[config.mk]
export PLATFORM = ihp-sg13g2
export DESIGN_NAME = imem_loader
export DESIGN_NICKNAME = d
export VERILOG_FILES = /design/src/rtl/pat_pkg.sv /design/src/rtl/imem_word_assembler.sv /design/src/rtl/imem_loader.sv
export SDC_FILE = /design/constraint.sdc
export NUM_CORES = 1
export LEC_CHECK = 0
export BUFFER_PORTS_ARGS = -buffer_cell sg13g2_buf_2
export CELL_PAD_IN_SITES_DETAIL_PLACEMENT = 1
export CELL_PAD_IN_SITES_GLOBAL_PLACEMENT = 1
export CORE_MARGIN = 20
export CORE_UTILIZATION = 30
export CTS_CLUSTER_DIAMETER = 100
export DETAILED_ROUTE_END_ITERATION = 10
export PLACE_DENSITY = 0.68
export RECOVER_POWER = 100
export SLEW_MARGIN = 20
export SYNTH_ARGS = -nofsm -noshare
export SYNTH_HDL_FRONTEND = slang
export SYNTH_SLANG_ARGS = --single-unit
[constraint.sdc]
create_clock -name clk -period 1.5 [get_ports clk]
set_input_delay 0.075 -clock clk [delete_from_list [all_inputs] [get_ports clk]]
set_output_delay 0.075 -clock clk [all_outputs]
set_load 0.02 [all_outputs]
[src/rtl/pat_pkg.sv]
// ---------------------------------------------------------------------------
// pat_pkg
// Shared definitions for the PAT instruction-buffer loader.
//   - default geometry of the instruction buffer (address width, instruction
//     width, instructions per line, line-count width)
//   - loader_bpw(): bytes needed to fill one buffer line
//   - LOADER_BPW: bytes per line for the default geometry
//   - loader_state_t: loader FSM states
//   - loader_checksum(): the byte that makes the 8-bit sum of a load zero
// ---------------------------------------------------------------------------
package pat_pkg;

    localparam int unsigned PAT_I_ADR_WIDTH   = 10;
    localparam int unsigned PAT_I_WIDTH       = 20;
    localparam int unsigned PAT_I_BUFFER_SIZE = 2;
    localparam int unsigned PAT_CNT_WIDTH     = 11;
    localparam int unsigned PAT_LINE_W        = PAT_I_BUFFER_SIZE * PAT_I_WIDTH;

    // Bytes needed to cover a line; the top byte may be only partly used.
    function automatic int unsigned loader_bpw(input int unsigned line_w);
        return (line_w + 7) / 8;
    endfunction

    localparam int unsigned LOADER_BPW = (PAT_LINE_W + 7) / 8;

    typedef enum logic [2:0] {
        LD_IDLE    = 3'd0,
        LD_COLLECT = 3'd1,
        LD_WRITE   = 3'd2,
        LD_CHECK   = 3'd3,
        LD_DONE    = 3'd4
    } loader_state_t;

    // Two's complement of the running sum: adding it to the sum gives 0 mod 256.
    function automatic logic [7:0] loader_checksum(input logic [7:0] sum);
        return ~sum + 8'd1;
    endfunction

endpackage

[src/rtl/imem_word_assembler.sv]
// ---------------------------------------------------------------------------
// imem_word_assembler
// Packs a byte stream little-endian into one instruction-buffer line:
// the k-th accepted byte lands in line_out[8k+7:8k]. Bits of the top byte
// that fall above LINE_W are dropped.
// Ports:
//   clk       in   system clock
//   reset     in   synchronous, active-low reset (index and data cleared)
//   clear     in   restart at byte 0 (data register is left untouched so a
//                  completed line stays stable while it is written)
//   accept    in   byte_in is consumed this cycle
//   byte_in   in   data byte
//   full      out  the byte accepted this cycle completes the line
//   line_out  out  packed line (LINE_W bits)
// ---------------------------------------------------------------------------
module imem_word_assembler
    import pat_pkg::*;
#(
    parameter int unsigned LINE_W = PAT_LINE_W
) (
    input  logic              clk,
    input  logic              reset,
    input  logic              clear,
    input  logic              accept,
    input  logic [7:0]        byte_in,
    output logic              full,
    output logic [LINE_W-1:0] line_out
);

    localparam int unsigned BPW   = loader_bpw(LINE_W);
    localparam int unsigned IDX_W = (BPW > 1) ? $clog2(BPW) : 1;
    localparam logic [IDX_W-1:0] LAST_IDX = IDX_W'(BPW - 1);

    logic [IDX_W-1:0] idx_q, idx_d;
    logic [BPW*8-1:0] pack_q, pack_d;
    logic [BPW-1:0]   lane_we;

    // One write enable per byte lane, decoded from the byte index.
    genvar gi;
    generate
        for (gi = 0; gi < BPW; gi++) begin : g_lane
            assign lane_we[gi] = accept && (idx_q == IDX_W'(gi));
        end
    endgenerate

    assign full = accept && (idx_q == LAST_IDX);

    always_comb begin
        pack_d = pack_q;
        for (int k = 0; k < BPW; k++) begin
            if (lane_we[k]) begin
                pack_d[k*8 +: 8] = byte_in;
            end
        end
        idx_d = idx_q;
        if (clear) begin
            idx_d = '0;
        end else if (accept) begin
            idx_d = full ? '0 : idx_q + 1'b1;
        end
    end

    always_ff @(posedge clk) begin
        if (!reset) begin
            idx_q  <= '0;
            pack_q <= '0;
        end else begin
            idx_q  <= idx_d;
            pack_q <= pack_d;
        end
    end

    assign line_out = pack_q[LINE_W-1:0];

endmodule

[src/rtl/imem_loader.sv]
// ---------------------------------------------------------------------------
// imem_loader
// Bulk-loads the PAT instruction buffer from a byte-wide host stream.
// Bytes are packed into lines of I_BUFFER_SIZE*I_WIDTH bits and written to
// consecutive line addresses starting at load_base (wrapping at the top of
// the address space). The PAT is held in reset (pat_hold) until a load
// finishes without error.
// Optional feature macro: LOADER_CHECKSUM_EN -- after the last line one
// extra byte is expected that makes the 8-bit sum of all data bytes zero;
// a mismatch sets err and keeps pat_hold high.
// Ports:
//   clk             in   system clock
//   reset           in   synchronous, active-low reset
//   load_start      in   start pulse, honoured only when idle
//   load_base       in   first line address (latched on start)
//   load_count      in   number of lines (latched on start)
//   abort           in   cancel the load in progress
//   byte_in/valid   in   host byte stream
//   byte_ready      out  byte is accepted when byte_valid && byte_ready
//   imem_write_adr  out  line address
//   imem_write      out  one-cycle write strobe
//   imem_in         out  packed line data
//   pat_hold        out  1 = keep the PAT in reset
//   busy            out  load in progress
//   done            out  one-cycle pulse at the end of a load
//   err             out  sticky error, cleared by the next accepted start
// All outputs are registered.
// ---------------------------------------------------------------------------
module imem_loader
    import pat_pkg::*;
#(
    parameter int unsigned I_ADR_WIDTH   = PAT_I_ADR_WIDTH,
    parameter int unsigned I_WIDTH       = PAT_I_WIDTH,
    parameter int unsigned I_BUFFER_SIZE = PAT_I_BUFFER_SIZE,
    parameter int unsigned CNT_WIDTH     = PAT_CNT_WIDTH
) (
    input  logic                               clk,
    input  logic                               reset,
    input  logic                               load_start,
    input  logic [I_ADR_WIDTH-1:0]             load_base,
    input  logic [CNT_WIDTH-1:0]               load_count,
    input  logic                               abort,
    input  logic [7:0]                         byte_in,
    input  logic                               byte_valid,
    output logic                               byte_ready,
    output logic [I_ADR_WIDTH-1:0]             imem_write_adr,
    output logic                               imem_write,
    output logic [I_BUFFER_SIZE*I_WIDTH-1:0]   imem_in,
    output logic                               pat_hold,
    output logic                               busy,
    output logic                               done,
    output logic                               err
);

    localparam int unsigned LINE_W = I_BUFFER_SIZE * I_WIDTH;

    loader_state_t          state_q, state_d;
    logic [I_ADR_WIDTH-1:0] adr_q, adr_d;
    logic [CNT_WIDTH-1:0]   rem_q, rem_d;
    logic                   err_q, err_d;
    logic                   pat_hold_q, pat_hold_d;
    logic                   busy_q, busy_d;
    logic                   done_q, done_d;
    logic                   byte_ready_q, byte_ready_d;
    logic                   imem_write_q, imem_write_d;
`ifdef LOADER_CHECKSUM_EN
    logic [7:0]             sum_q, sum_d;
`endif

    logic byte_accept;
    logic asm_accept;
    logic asm_clear;
    logic asm_full;

    // abort wins over a byte offered in the same cycle: the byte stays with the host.
    assign byte_accept = byte_valid && byte_ready_q && !abort;
    assign asm_accept  = byte_accept && (state_q == LD_COLLECT);

    imem_word_assembler #(
        .LINE_W (LINE_W)
    ) u_asm (
        .clk      (clk),
        .reset    (reset),
        .clear    (asm_clear),
        .accept   (asm_accept),
        .byte_in  (byte_in),
        .full     (asm_full),
        .line_out (imem_in)
    );

    always_comb begin
        state_d    = state_q;
        adr_d      = adr_q;
        rem_d      = rem_q;
        err_d      = err_q;
        pat_hold_d = pat_hold_q;
        asm_clear  = 1'b0;
`ifdef LOADER_CHECKSUM_EN
        sum_d      = sum_q;
`endif

        case (state_q)
            LD_IDLE: begin
                if (load_start) begin
                    adr_d      = load_base;
                    rem_d      = load_count;
                    err_d      = 1'b0;
                    pat_hold_d = 1'b1;
                    asm_clear  = 1'b1;
`ifdef LOADER_CHECKSUM_EN
                    sum_d      = 8'd0;
`endif
                    state_d    = (load_count == '0) ? LD_DONE : LD_COLLECT;
                end
            end
            LD_COLLECT: begin
                if (asm_accept) begin
`ifdef LOADER_CHECKSUM_EN
                    sum_d = sum_q + byte_in;
`endif
                    if (asm_full) begin
                        state_d = LD_WRITE;
                    end
                end
            end
            LD_WRITE: begin
                // The strobe is up this cycle; step to the next line.
                adr_d     = adr_q + 1'b1;
                rem_d     = rem_q - 1'b1;
                asm_clear = 1'b1;
                if (rem_q == CNT_WIDTH'(1)) begin
`ifdef LOADER_CHECKSUM_EN
                    state_d = LD_CHECK;
`else
                    state_d = LD_DONE;
`endif
                end else begin
                    state_d = LD_COLLECT;
                end
            end
`ifdef LOADER_CHECKSUM_EN
            LD_CHECK: begin
                if (byte_accept) begin
                    if (byte_in != loader_checksum(sum_q)) begin
                        err_d = 1'b1;
                    end
                    state_d = LD_DONE;
                end
            end
`endif
            LD_DONE: begin
                state_d = LD_IDLE;
            end
            default: begin
                state_d = LD_IDLE;
            end
        endcase

        if (abort && (state_q != LD_IDLE)) begin
            state_d    = LD_IDLE;
            err_d      = 1'b1;
            pat_hold_d = 1'b1;
        end

        // Outputs are registered from the next state so they line up with it.
        if (state_d == LD_DONE) begin
            pat_hold_d = err_d;
        end
        byte_ready_d = (state_d == LD_COLLECT) || (state_d == LD_CHECK);
        imem_write_d = (state_d == LD_WRITE);
        done_d       = (state_d == LD_DONE);
        busy_d       = (state_d != LD_IDLE);
    end

    always_ff @(posedge clk) begin
        if (!reset) begin
            state_q      <= LD_IDLE;
            adr_q        <= '0;
            rem_q        <= '0;
            err_q        <= 1'b0;
            pat_hold_q   <= 1'b1;
            busy_q       <= 1'b0;
            done_q       <= 1'b0;
            byte_ready_q <= 1'b0;
            imem_write_q <= 1'b0;
`ifdef LOADER_CHECKSUM_EN
            sum_q        <= 8'd0;
`endif
        end else begin
            state_q      <= state_d;
            adr_q        <= adr_d;
            rem_q        <= rem_d;
            err_q        <= err_d;
            pat_hold_q   <= pat_hold_d;
            busy_q       <= busy_d;
            done_q       <= done_d;
            byte_ready_q <= byte_ready_d;
            imem_write_q <= imem_write_d;
`ifdef LOADER_CHECKSUM_EN
            sum_q        <= sum_d;
`endif
        end
    end

    assign byte_ready     = byte_ready_q;
    assign imem_write_adr = adr_q;
    assign imem_write     = imem_write_q;
    assign pat_hold       = pat_hold_q;
    assign busy           = busy_q;
    assign done           = done_q;
    assign err            = err_q;

endmodule

* Word level (Yosys, flattened, before mapping)
Cells that the tools add are included.
** Storage, ports and cells
- Word-level logic and storage cells :: 74
- Input port bits :: 34
- Flip-flop bits (word level) :: 73
- Output and inout port bits :: 56
** Operators by class
- Multiplexer cells :: 21
- Add/subtract/negate cells :: 3
- Eq/ne operators :: 12
- Bitwise logic cells :: 1
- Reductions and logical operators :: 22
** Operators with widths (count)
- $pmux W11 S2 :: 1
- $mux W3 :: 7
- $pmux W10 S2 :: 1
- $eq A3 B2 Y1 const B :: 5
- $reduce_bool A3 Y1 :: 4
- $eq A11 B1 Y1 const B :: 1
- $logic_not A11 Y1 :: 1
- $mux W11 :: 1
- $sub A11 B1 Y11 const B :: 1
- $add A10 B1 Y10 const B :: 1
- $mux W10 :: 1
- $eq A3 B1 Y1 const B :: 3
- $logic_and A1 B1 Y1 :: 9
- $pmux W3 S3 :: 1
- $mux W1 :: 8
- $eq A3 B3 Y1 const B :: 2
- $logic_not A3 Y1 :: 2
- $reduce_and A2 Y1 :: 2
- $add A3 B1 Y3 const B :: 1
- $ne A2 B2 Y1 const B :: 1
- $pmux W1 S2 :: 1
- $reduce_bool A2 Y1 :: 1
- $reduce_or A2 Y1 :: 1
- $logic_not A1 Y1 :: 1
- 2 further kinds :: 2

* Longest topological paths before layout
Gate-level depths: netlist (run 1).
- Depth after elaboration :: 11
- Mapped depth :: 7
- Gate-level depth less buffers :: 5

* Hierarchy
A second synthesis (run 1) with hierarchy kept.
** Second synthesis, totals
- Cell total of the unflattened synthesis :: 414
- Area total of the unflattened synthesis :: 6847.2 µm²
** By module, submodules not included
- imem_word_assembler :: instances 1, area each 3715.9 µm², cells each 206
- imem_loader :: instances 1, area each 3131.4 µm², cells each 208

* Worst setup path after synthesis (run 1)
OpenSTA, ideal clock, no wires.
- Path type :: reg2reg
- Start point :: register state_q[2]
- End point :: register u_asm.pack_q[16], in the netlist u_asm.line_out[16]
- Slack :: 360 ps
- Arrival :: 1023 ps
- Required time :: 1383 ps
- Library setup time :: 117 ps
- Stages on the path, launching flop included :: 7
- Cells stage by stage :: dfrbpq_1 -> nand2b_2 -> nor4_2 -> nand3b_1 -> buf_4 -> mux2_1 -> and2_1
** On the way
- Longest elaborated chain between the ends :: 3
** Ends and longest elaborated chain
- from (decl) :: RTL line imem_loader.sv:57 : loader_state_t state_q, state_d;
- from (signal assigned) :: RTL line imem_loader.sv:190 : state_q <= state_d;
- $eq A3 B1 Y1 :: RTL line imem_loader.sv:77 : assign asm_accept = byte_accept && (state_q == LD_COLLECT);
- $logic_and A1 B1 Y1 :: RTL line imem_loader.sv:77
- $logic_and A1 B1 Y1 :: RTL line imem_word_assembler.sv:42 : assign lane_we[gi] = accept && (idx_q == IDX_W'(gi));
- to (signal assigned) :: RTL line imem_word_assembler.sv:69 : pack_q <= pack_d;
- to (decl) :: RTL line imem_word_assembler.sv:35 : logic [BPW*8-1:0] pack_q, pack_d;
Every way passes these cells.
A chain may end at the register's enable or synchronous reset.

* Final worst setup path (run 1)
- Start point :: register state_q[2]
- End point :: register u_asm.pack_q[33], in the netlist u_asm.line_out[33]
Same word-level chain as after synthesis.

==> results of run 1 <==
## worst max path at each step
| stage | startpoint | to | depth (start not counted) |
|---|---|---|---|
| 2_1_floorplan | state_q[2] | u_asm.line_out[16] | 6 |
| 3_3_place_gp | state_q[2] | u_asm.line_out[19] | 6 |
| 3_5_place_dp | state_q[2] | u_asm.line_out[33] | 6 |
| 4_1_cts | state_q[2] | u_asm.line_out[33] | 6 |
| 5_1_grt | state_q[2] | u_asm.line_out[32] | 6 |
| 6_report | state_q[2] | u_asm.line_out[33] | 6 |
## power breakdown
group | internal (mW) | switching [mW]
Combinational | 0.120 | 0.185
Clock | 1.61 | 0.666
Sequential | 2.59 | 0.0347
Total | 4.32 | 0.886
## tightest hold or removal path, stage by stage
cell and delay (ns):
buf_2 0.07, a22oi_1 0.07, a21oi_1 0.06
## final cells by class
type | instances | area share [%]
multi-input cells | 266 | 30.5
repair buffers | 139 | 14.1
clock buffers | 17 | 8.63
flip-flops and latches | 70 | 39.5
clock inverters | 10 | 0.627
inverters | 12 | 0.753
tie cells | 70 | 5.85
## flip-flops by register name, indices dropped and copies added, names as in the netlist
register	flops
err	1
pat_hold	1
u_asm.idx_q	3
imem_write	1
imem_write_adr	10
u_asm.line_out	40
busy	1
state_q	1
rem_q	11
byte_ready	1
## placed cells by master, fill, tap and decap left out, types with 7 or more instances in the layout
cell           instances
mux2_1                18
nand2b_1               7
nand3_1               29
a21oi_1               29
dfrbpq_1              70
nor2_1                24
nand2_1               40
buf_2                 36
a221oi_1               9
dlygate4sd3_1         16
buf_1                 86
a22oi_1               10
nor3_1                11
and2_1                21
o21ai_1               34
nor4_1                 8
inv_1                 22
buf_16                16
tiehi                 70
## routing by layer
metal	share of wire [%]	global-route usage [%]	routed length, um
Metal5	0	0	0
Metal4	1.7	0.145	268
Metal3	45	10.1	7130
Metal2	54	16.0	8570
## metrics by stage
stage | power [mW] | util [%] | setup slack (ns)
2_1_floorplan | 2.80 | - | 0.360
3_3_place_gp | 2.93 | 38.2 | 0.233
3_5_place_dp | 2.93 | 38.2 | 0.166
4_1_cts | 5.27 | 43.4 | 0.147
5_1_grt | 5.38 | 42.8 | 0.0301
6_report | 5.21 | 42.8 | 0.149
## cell families after synthesis
group,Yosys count,share of synthesized area [%]
simple gates,160,22.7
other cells,1,0.114
xor+xnor,3,0.685
compound gates,85,13.4
mux,18,5.14
flops,70,54.0
buf+inv,35,4.06
==> results.sh, run 1 <==
export IMPL_status="complete, but fails checks"
export IMPL_violations="max-fanout violations"
export IMPL_vias_per_cell=5.44
export IMPL_grt_max_degree=17
export IMPL_min_path_type="primary input to flop"
export IMPL_dp_hpwl_um=12700
export IMPL_slew_headroom_pct=87.5
export IMPL_drv_fanout=1
export IMPL_final_setup_tns_ns=0
export IMPL_synth_top_area_cell="dfrbpq_1"
export IMPL_cp_cell_sequence="nand2b_1, nor3_2, nand3_1, buf_1, mux2_1, and2_1"
export IMPL_synthTopCellsByArea="dfrbpq_1, mux2_1, o21ai_1"
export IMPL_cts_tree="done"
export IMPL_yosysMostFrequentCell="dfrbpq_1"
export IMPL_die_area_um2=34400
export IMPL_htreeDepth=4
export IMPL_syn_area_um2=6350
export IMPL_hold_viol=0
export IMPL_ant_nets=0
export IMPL_drive_gt1_share_pct=9.93
export IMPL_yosys_most_used_dff="dfrbpq_1"
export IMPL_setup_viol_count_final=0
export IMPL_seq_area_frac_synth_pct=54.0
export IMPL_startpoint_type="flop"
export IMPL_grt_usage_pct=6.37
export IMPL_arrival_ns=1.53
export IMPL_gr_total_overflow=0
export IMPL_rsz0062_at_grt="no"
export IMPL_design_area_um2=8680
export IMPL_fmax_ghz=0.740
export IMPL_coreArea_um2=20300
export IMPL_drtIter0Drc=138
export IMPL_diodes=0
export IMPL_synth_cells=372
export IMPL_ios=90
export IMPL_clk_latency_ns=0.30
export IMPL_final_cells=584
export IMPL_synth_top_cells_by_count="dfrbpq_1, nand2_1, o21ai_1, a21oi_1, nand3_1"
export IMPL_ys_warn_count=1
export IMPL_drc=0
export IMPL_regArea_um2=3430
export IMPL_postCtsSetupBuffers=0
export IMPL_cp_end_kind="flop"
export IMPL_crit_path_top_delay_cell="buf_1"
export IMPL_path_clk_slew_ns=0.03
export IMPL_place_gp_congestion=0.545
export IMPL_place_area_um2=7750
export IMPL_power_density_nw_per_um2=600
export IMPL_crit_type="flop to flop"
export IMPL_hold_end="rem_q[6]"
export IMPL_dr_total_vias=3176
export IMPL_tap_cells=0
export IMPL_power_leakage_nw=720
export IMPL_critical_path_max_stage_delay_ns=0.23
export IMPL_area_growth_syn_to_layout_pct=36.6
export IMPL_ys_ff_latch=70
export IMPL_ctsHoldBuffers=15
export IMPL_finalHoldWorstSlack_ns=0.0144
export IMPL_whs_path_depth=3
export IMPL_drv_slew=0
export IMPL_tightest_slew_ns=0.314
export IMPL_port_buffers=89
export IMPL_multi_input_area_um2=2650
export IMPL_postCtsResizedCells=0
export IMPL_reg2reg_slack_ns=0.15
export IMPL_path_buf_inv=1
export IMPL_synth_top_area_share_pct=54.0
export IMPL_first_pass_iters=4
export IMPL_die_w_um=186
export IMPL_antenna_found_initial=0
export IMPL_min_delay_start="load_count[6]"
export IMPL_skew_ns=0.0114
export IMPL_postSynthAreaPerCell_um2=17.1
export IMPL_fin_nets=610
export IMPL_clockBufferDepth=2
export IMPL_crit_required_ns=1.68
export IMPL_synthDistinctLibCells=29
export IMPL_post_drt_wl_per_cell_um=27.3
export IMPL_place_inst=541
export IMPL_die_y_um=186
export IMPL_start_util_pct=31.3
export IMPL_r2r_start="state_q[2]"
export IMPL_reg2reg_depth=6
export IMPL_max_vdd_ir_drop_v=0.0212
export IMPL_cts_buffers=17
export IMPL_rows=37
export IMPL_crit_family="simple AND/OR/NAND/NOR gates"
export IMPL_min_period_ns=1.35
export IMPL_grt_pass1_wl_um=24200
export IMPL_grt_pass1_vias=3483
export IMPL_fin_crit_sh_pct=90.1
export IMPL_critPathMaxFanout=8
export IMPL_r2r_end="u_asm.line_out[33]"
export IMPL_drv_cap=0
export IMPL_fillCellCount=1440
export IMPL_clock_root_buffer="buf_8"
export IMPL_cts_num_sinks=70
export IMPL_finalWirelength_um=16000
(Power assumes the default switching activity.)
==> run 2: changes to the inputs <==
- MAX_ROUTING_LAYER: not set -> Metal4
==> results.sh, run 2 (synthesized netlist as in run 1, its figures left out) <==
export IMPL_status="complete, but fails checks"
export IMPL_violations="max-fanout violations"
export IMPL_rows=37
export IMPL_grt_max_degree=17
export IMPL_dp_hpwl_um=12700
export IMPL_postCtsSetupBuffers=0
export IMPL_place_inst=541
export IMPL_rsz0062_at_grt="no"
export IMPL_largest_reg_flops=40
export IMPL_die_area_um2=34400
export IMPL_hold_viol=0
export IMPL_power_density_nw_per_um2=600
export IMPL_coreArea_um2=20300
export IMPL_finalWirelength_um=16000
export IMPL_drv_slew=0
export IMPL_crit_path_top_delay_cell="buf_1"
export IMPL_fillCellCount=1441
export IMPL_cts_buffers=17
export IMPL_skew_ns=0.00432
export IMPL_grt_usage_pct=8.85
export IMPL_min_path_type="primary input to flop"
export IMPL_power_leakage_nw=721
export IMPL_ios=90
export IMPL_crit_type="flop to flop"
export IMPL_grt_pass1_wl_um=24300
export IMPL_final_cell_mix="buf_1, dfrbpq_1, tiehi"
export IMPL_drv_cap=0
export IMPL_post_drt_wl_per_cell_um=27.4
export IMPL_cp_end_kind="flop"
export IMPL_start_util_pct=31.3
export IMPL_setup_slack_ns=0.142
export IMPL_gr_total_overflow=0
export IMPL_path_buf_inv=1
export IMPL_cts_tree="done"
export IMPL_fin_crit_sh_pct=90.5
export IMPL_fmax_ghz=0.736
export IMPL_dp_slack_ns=0.166
export IMPL_r2r_start="state_q[2]"
export IMPL_die_y_um=186
export IMPL_cp_cell_sequence="nand2b_1, nor3_2, nand3_1, buf_1, mux2_1, and2_1"
export IMPL_path_clk_slew_ns=0.03
export IMPL_tap_cells=0
export IMPL_htreeDepth=4
export IMPL_startpoint_type="flop"
export IMPL_final_setup_tns_ns=0
export IMPL_dr_total_vias=3182
export IMPL_total_power_mw=5.21
export IMPL_tightest_slew_ns=0.313
export IMPL_final_cells=583
export IMPL_cts_num_sinks=70
export IMPL_setup_viol_count_final=0
export IMPL_diodes=0
export IMPL_port_buffers=89
export IMPL_crit_required_ns=1.68
export IMPL_clock_root_buffer="buf_8"
export IMPL_drtIter0Drc=120
export IMPL_slew_headroom_pct=87.5
export IMPL_min_period_ns=1.36
export IMPL_ant_nets=0
export IMPL_min_delay_start="load_count[6]"
export IMPL_grt_pass1_vias=3482
export IMPL_die_w_um=186
export IMPL_drive_gt1_share_pct=10.1
export IMPL_place_gp_congestion=0.679
export IMPL_final_common_cell="buf_1"
export IMPL_crit_family="simple AND/OR/NAND/NOR gates"
export IMPL_max_vdd_ir_drop_v=0.0214
export IMPL_clk_latency_ns=0.29
export IMPL_antenna_found_initial=0
export IMPL_utilization_pct=42.8
export IMPL_vias_per_cell=5.46
export IMPL_crit_start="state_q[2]"
export IMPL_area_growth_syn_to_layout_pct=36.6
export IMPL_drc=0
export IMPL_fin_nets=609
export IMPL_clockBufferDepth=2
export IMPL_arrival_ns=1.54
export IMPL_first_pass_iters=4
export IMPL_critical_path_max_stage_delay_ns=0.23
export IMPL_critPathMaxFanout=8
export IMPL_drv_fanout=1
run 2: cell count changes in the layout (fill, tap and decap cells not counted), sizes merged:
cell / delta
dlygate4sd3: -1
run 2: worst reg2reg max path, delay by kind of cell, from the launching register on:
| family | cells | stage delay [ns] |
|---|---|---|
| buffers and inverters | 1 | 0.23 |
| flip-flops | 1 | 0.20 |
| multiplexers | 1 | 0.19 |
| AND/OR/NAND/NOR | 4 | 0.63 |
run 2: what timing repair did:
| item | CTS | global route |
|---|---|---|
| hold endpoints to repair | 15 | 0 |
| resized for setup | 0 | 0 |
| hold buffers | 15 | 0 |
run 2: path summary, 6_finish.rpt:
check	cells after the start	to	slack, ns
max	6	u_asm.line_out[33]	0.14
min	3	rem_q[6]	0.009
max reg2reg	6	u_asm.line_out[33]	0.14
min reg2reg	2	u_asm.line_out[11]	0.29
run 2: power by group:
group / internal, mW / switching [mW]
registers: 2.59 / 0.0347
clock network: 1.61 / 0.666
logic: 0.122 / 0.186
run 2: per-stage QoR:
| step | area [um^2] | hold WS (ns) |
|---|---|---|
| CTS | 8800 | 0.000420 |
| floorplan | 6850 | 0.185 |
| detailed placement | 7750 | 0.269 |
| finish | 8680 | 0.00948 |
| global placement | 7750 | 0.263 |
| global route | 8680 | 0.0109 |
run 2: layer usage:
layer / wire length, um / global-route usage, % / vias to the layer above / share of wire, %
Metal1: - / - / 1718 / -
Metal2: 8750 / 16.2 / 1433 / 55
Metal3: 7080 / 9.97 / 31 / 44
Metal4: 131 / 0.0790 / 0 / 0.82
Metal5: 0 / - / - / 0
run 2: final cells by class:
cell class / instances / area (um^2) / share of cell area [%]
multi-input combinational: 266 / 2650 / 30.5
inverter: 12 / 65.3 / 0.753
sequential: 70 / 3430 / 39.5
tie: 70 / 508 / 5.85
timing repair buffer: 138 / 1230 / 14.1
clock inverter: 10 / 54.4 / 0.627
clock buffer: 17 / 749 / 8.63
==> run 3: changes to the inputs <==
- MAX_ROUTING_LAYER: Metal4 -> not set
- SYNTH_HIERARCHICAL: not set -> 1
==> results.sh, run 3 <==
export IMPL_slew_headroom_pct=85.8
export IMPL_tightest_slew_ns=0.356
export IMPL_place_gp_congestion=0.530
export IMPL_critPathMaxFanout=8
export IMPL_ant_nets=0
export IMPL_p_comb_share_pct=6.2
export IMPL_p_seq_share_pct=49.9
export IMPL_startpoint_type="flop"
export IMPL_grt_usage_pct=6.27
export IMPL_p_int_mw=4.33
export IMPL_yosys_most_used_dff="dfrbpq_1"
export IMPL_wl_metal3_um=7310
export IMPL_path_clk_slew_ns=0.03
export IMPL_violations="max-fanout violations"
export IMPL_clock_root_buffer="buf_8"
export IMPL_ys_ff_latch=70
export IMPL_drtIter0Drc=167
export IMPL_top_layer="Metal4"
export IMPL_syn_area_um2=6850
export IMPL_post_drt_wl_per_cell_um=26.3
export IMPL_antenna_found_initial=0
export IMPL_hold_viol=0
export IMPL_grt_pass1_wl_um=26000
export IMPL_drv_slew=0
export IMPL_port_buffers=89
export IMPL_wl_metal4_um=165
export IMPL_tap_cells=0
export IMPL_synth_cells=414
export IMPL_cts_tree="done"
export IMPL_vias_per_cell=5.68
export IMPL_coreArea_um2=22200
export IMPL_cp_end_kind="flop"
export IMPL_synthTopCellsByArea="dfrbpq_1, o21ai_1, a21oi_1"
export IMPL_largest_reg_flops=40
export IMPL_die_area_um2=36500
export IMPL_crit_required_ns=1.67
export IMPL_start_util_pct=30.8
export IMPL_min_period_ns=1.35
export IMPL_max_vdd_ir_drop_v=0.00492
export IMPL_finalWirelength_um=16700
export IMPL_synth_top_area_cell="dfrbpq_1"
export IMPL_cts_num_sinks=70
export IMPL_p_sw_share_pct=17.2
export IMPL_setup_viol_count_final=0
export IMPL_power_density_nw_per_um2=570
export IMPL_wl_metal2_um=9190
export IMPL_power_leakage_nw=802
export IMPL_r2r_start="byte_ready"
export IMPL_grt_max_degree=17
export IMPL_rsz0062_at_grt="no"
export IMPL_diodes=0
export IMPL_crit_type="flop to flop"
export IMPL_clk_latency_ns=0.31
export IMPL_fin_crit_sh_pct=90.3
export IMPL_dr_total_vias=3598
export IMPL_arrival_ns=1.52
export IMPL_setup_slack_ns=0.146
export IMPL_seq_area_frac_synth_pct=50.1
export IMPL_rows=39
export IMPL_p_switching_mw=0.902
export IMPL_grt_pass1_vias=3908
export IMPL_drv_fanout=1
export IMPL_die_y_um=191
export IMPL_synthDistinctLibCells=37
export IMPL_ios=90
export IMPL_fmax_ghz=0.739
export IMPL_htreeDepth=4
export IMPL_area_growth_syn_to_layout_pct=34.1
export IMPL_skew_ns=0.0184
export IMPL_postSynthAreaPerCell_um2=16.5
export IMPL_final_common_cell="buf_1"
export IMPL_drive_gt1_share_pct=10.1
export IMPL_crit_start="byte_ready"
export IMPL_clockBufferDepth=2
export IMPL_fin_nets=659
export IMPL_drv_cap=0
export IMPL_min_delay_start="load_count[7]"
export IMPL_dp_slack_ns=0.105
export IMPL_synth_top_cells_by_count="dfrbpq_1, o21ai_1, a21oi_1, nand3_1, nand2_1"
export IMPL_drc=0
export IMPL_final_cell_mix="buf_1, dfrbpq_1, tiehi"
export IMPL_synth_top_area_share_pct=50.1
export IMPL_gr_total_overflow=0
export IMPL_finalHoldWorstSlack_ns=0.0106
export IMPL_first_pass_iters=4
export IMPL_final_setup_tns_ns=0
export IMPL_die_w_um=191
export IMPL_min_path_type="primary input to flop"
export IMPL_ys_warn_count=4
export IMPL_status="complete, but fails checks"
export IMPL_cts_buffers=17
export IMPL_clock_power_share_pct=43.8
export IMPL_dp_hpwl_um=13100
export IMPL_yosysMostFrequentCell="dfrbpq_1"
## run 3: power groups by stage
stage	Combinational (mW)	Clock (mW)	Sequential, mW
after floorplan	0.171	0	2.64
after detailed placement	0.292	0	2.63
after CTS	0.320	2.34	2.61
final	0.326	2.29	2.61
after global placement	0.288	0	2.63
after global routing	0.362	2.43	2.62
## run 3: cells by family (layout without fill, tap and decap cells)
logic type	Yosys count	in the layout	share of synthesized area [%]
AOI/OAI and AO/OA	123	123	17.4
xor gates and xnor gates	5	5	1.06
buffers and inverters	42	193	6.12
DFF	70	70	50.1
muxes	9	9	2.38
other	2	70	0.212
and+or+nand+nor	163	163	22.8
## run 3: path summary, 6_finish.rpt
check | end | slack, ns | depth (start not counted)
worst max register to register | u_asm/line_out[15] | 0.15 | 7
worst max-delay path | u_asm/line_out[15] | 0.15 | 7
worst min register to register | u_asm/line_out[22] | 0.30 | 2
worst min-delay path | rem_q[7] | 0.01 | 3
## run 3: final cells by class
type,instances,area [um^2]
Clock buffer,17,749
Clock inverter,10,54.4
Fill cell,1593,13000
Inverter,14,76.2
Multi-Input combinational cell,300,2980
Sequential cell,70,3430
Tie cell,70,508
Timing Repair Buffer,152,1390
## run 3: metal layers
| layer | vias up | track usage [%] |
|---|---|---|
| Metal5 | - | 0 |
| Metal4 | 0 | 0.0247 |
| Metal3 | 33 | 9.97 |
| Metal2 | 1665 | 15.7 |
| Metal1 | 1900 | - |
## run 3: through the flow
stage | utilization [%] | std cells | power, mW | cell area, um^2
after CTS | 41.3 | 626 | 5.27 | 9180
after global placement | 36.5 | 582 | 2.92 | 8100
after floorplan | - | 482 | 2.81 | 7340
final | 41.3 | 633 | 5.23 | 9180
after detailed placement | 36.5 | 582 | 2.93 | 8100
after global routing | 41.3 | 633 | 5.41 | 9180
## run 3: timing repair
| item | in CTS | in global routing |
|---|---|---|
| endpoints found under the hold margin | 23 | 7 |
| endpoints found under the setup margin | 0 | 21 |
| gates resized for setup | 0 | 3 |
| setup buffers | 0 | 0 |
| hold buffers | 17 | 7 |
## run 3: critical path: stages (launching register included)
cell	delay (ns)
dfrbpq_1	0.22
inv_1	0.05
nor4_1	0.18
and2_2	0.20
nor2b_2	0.17
buf_1	0.20
nand3_1	0.12
a21oi_1	0.09
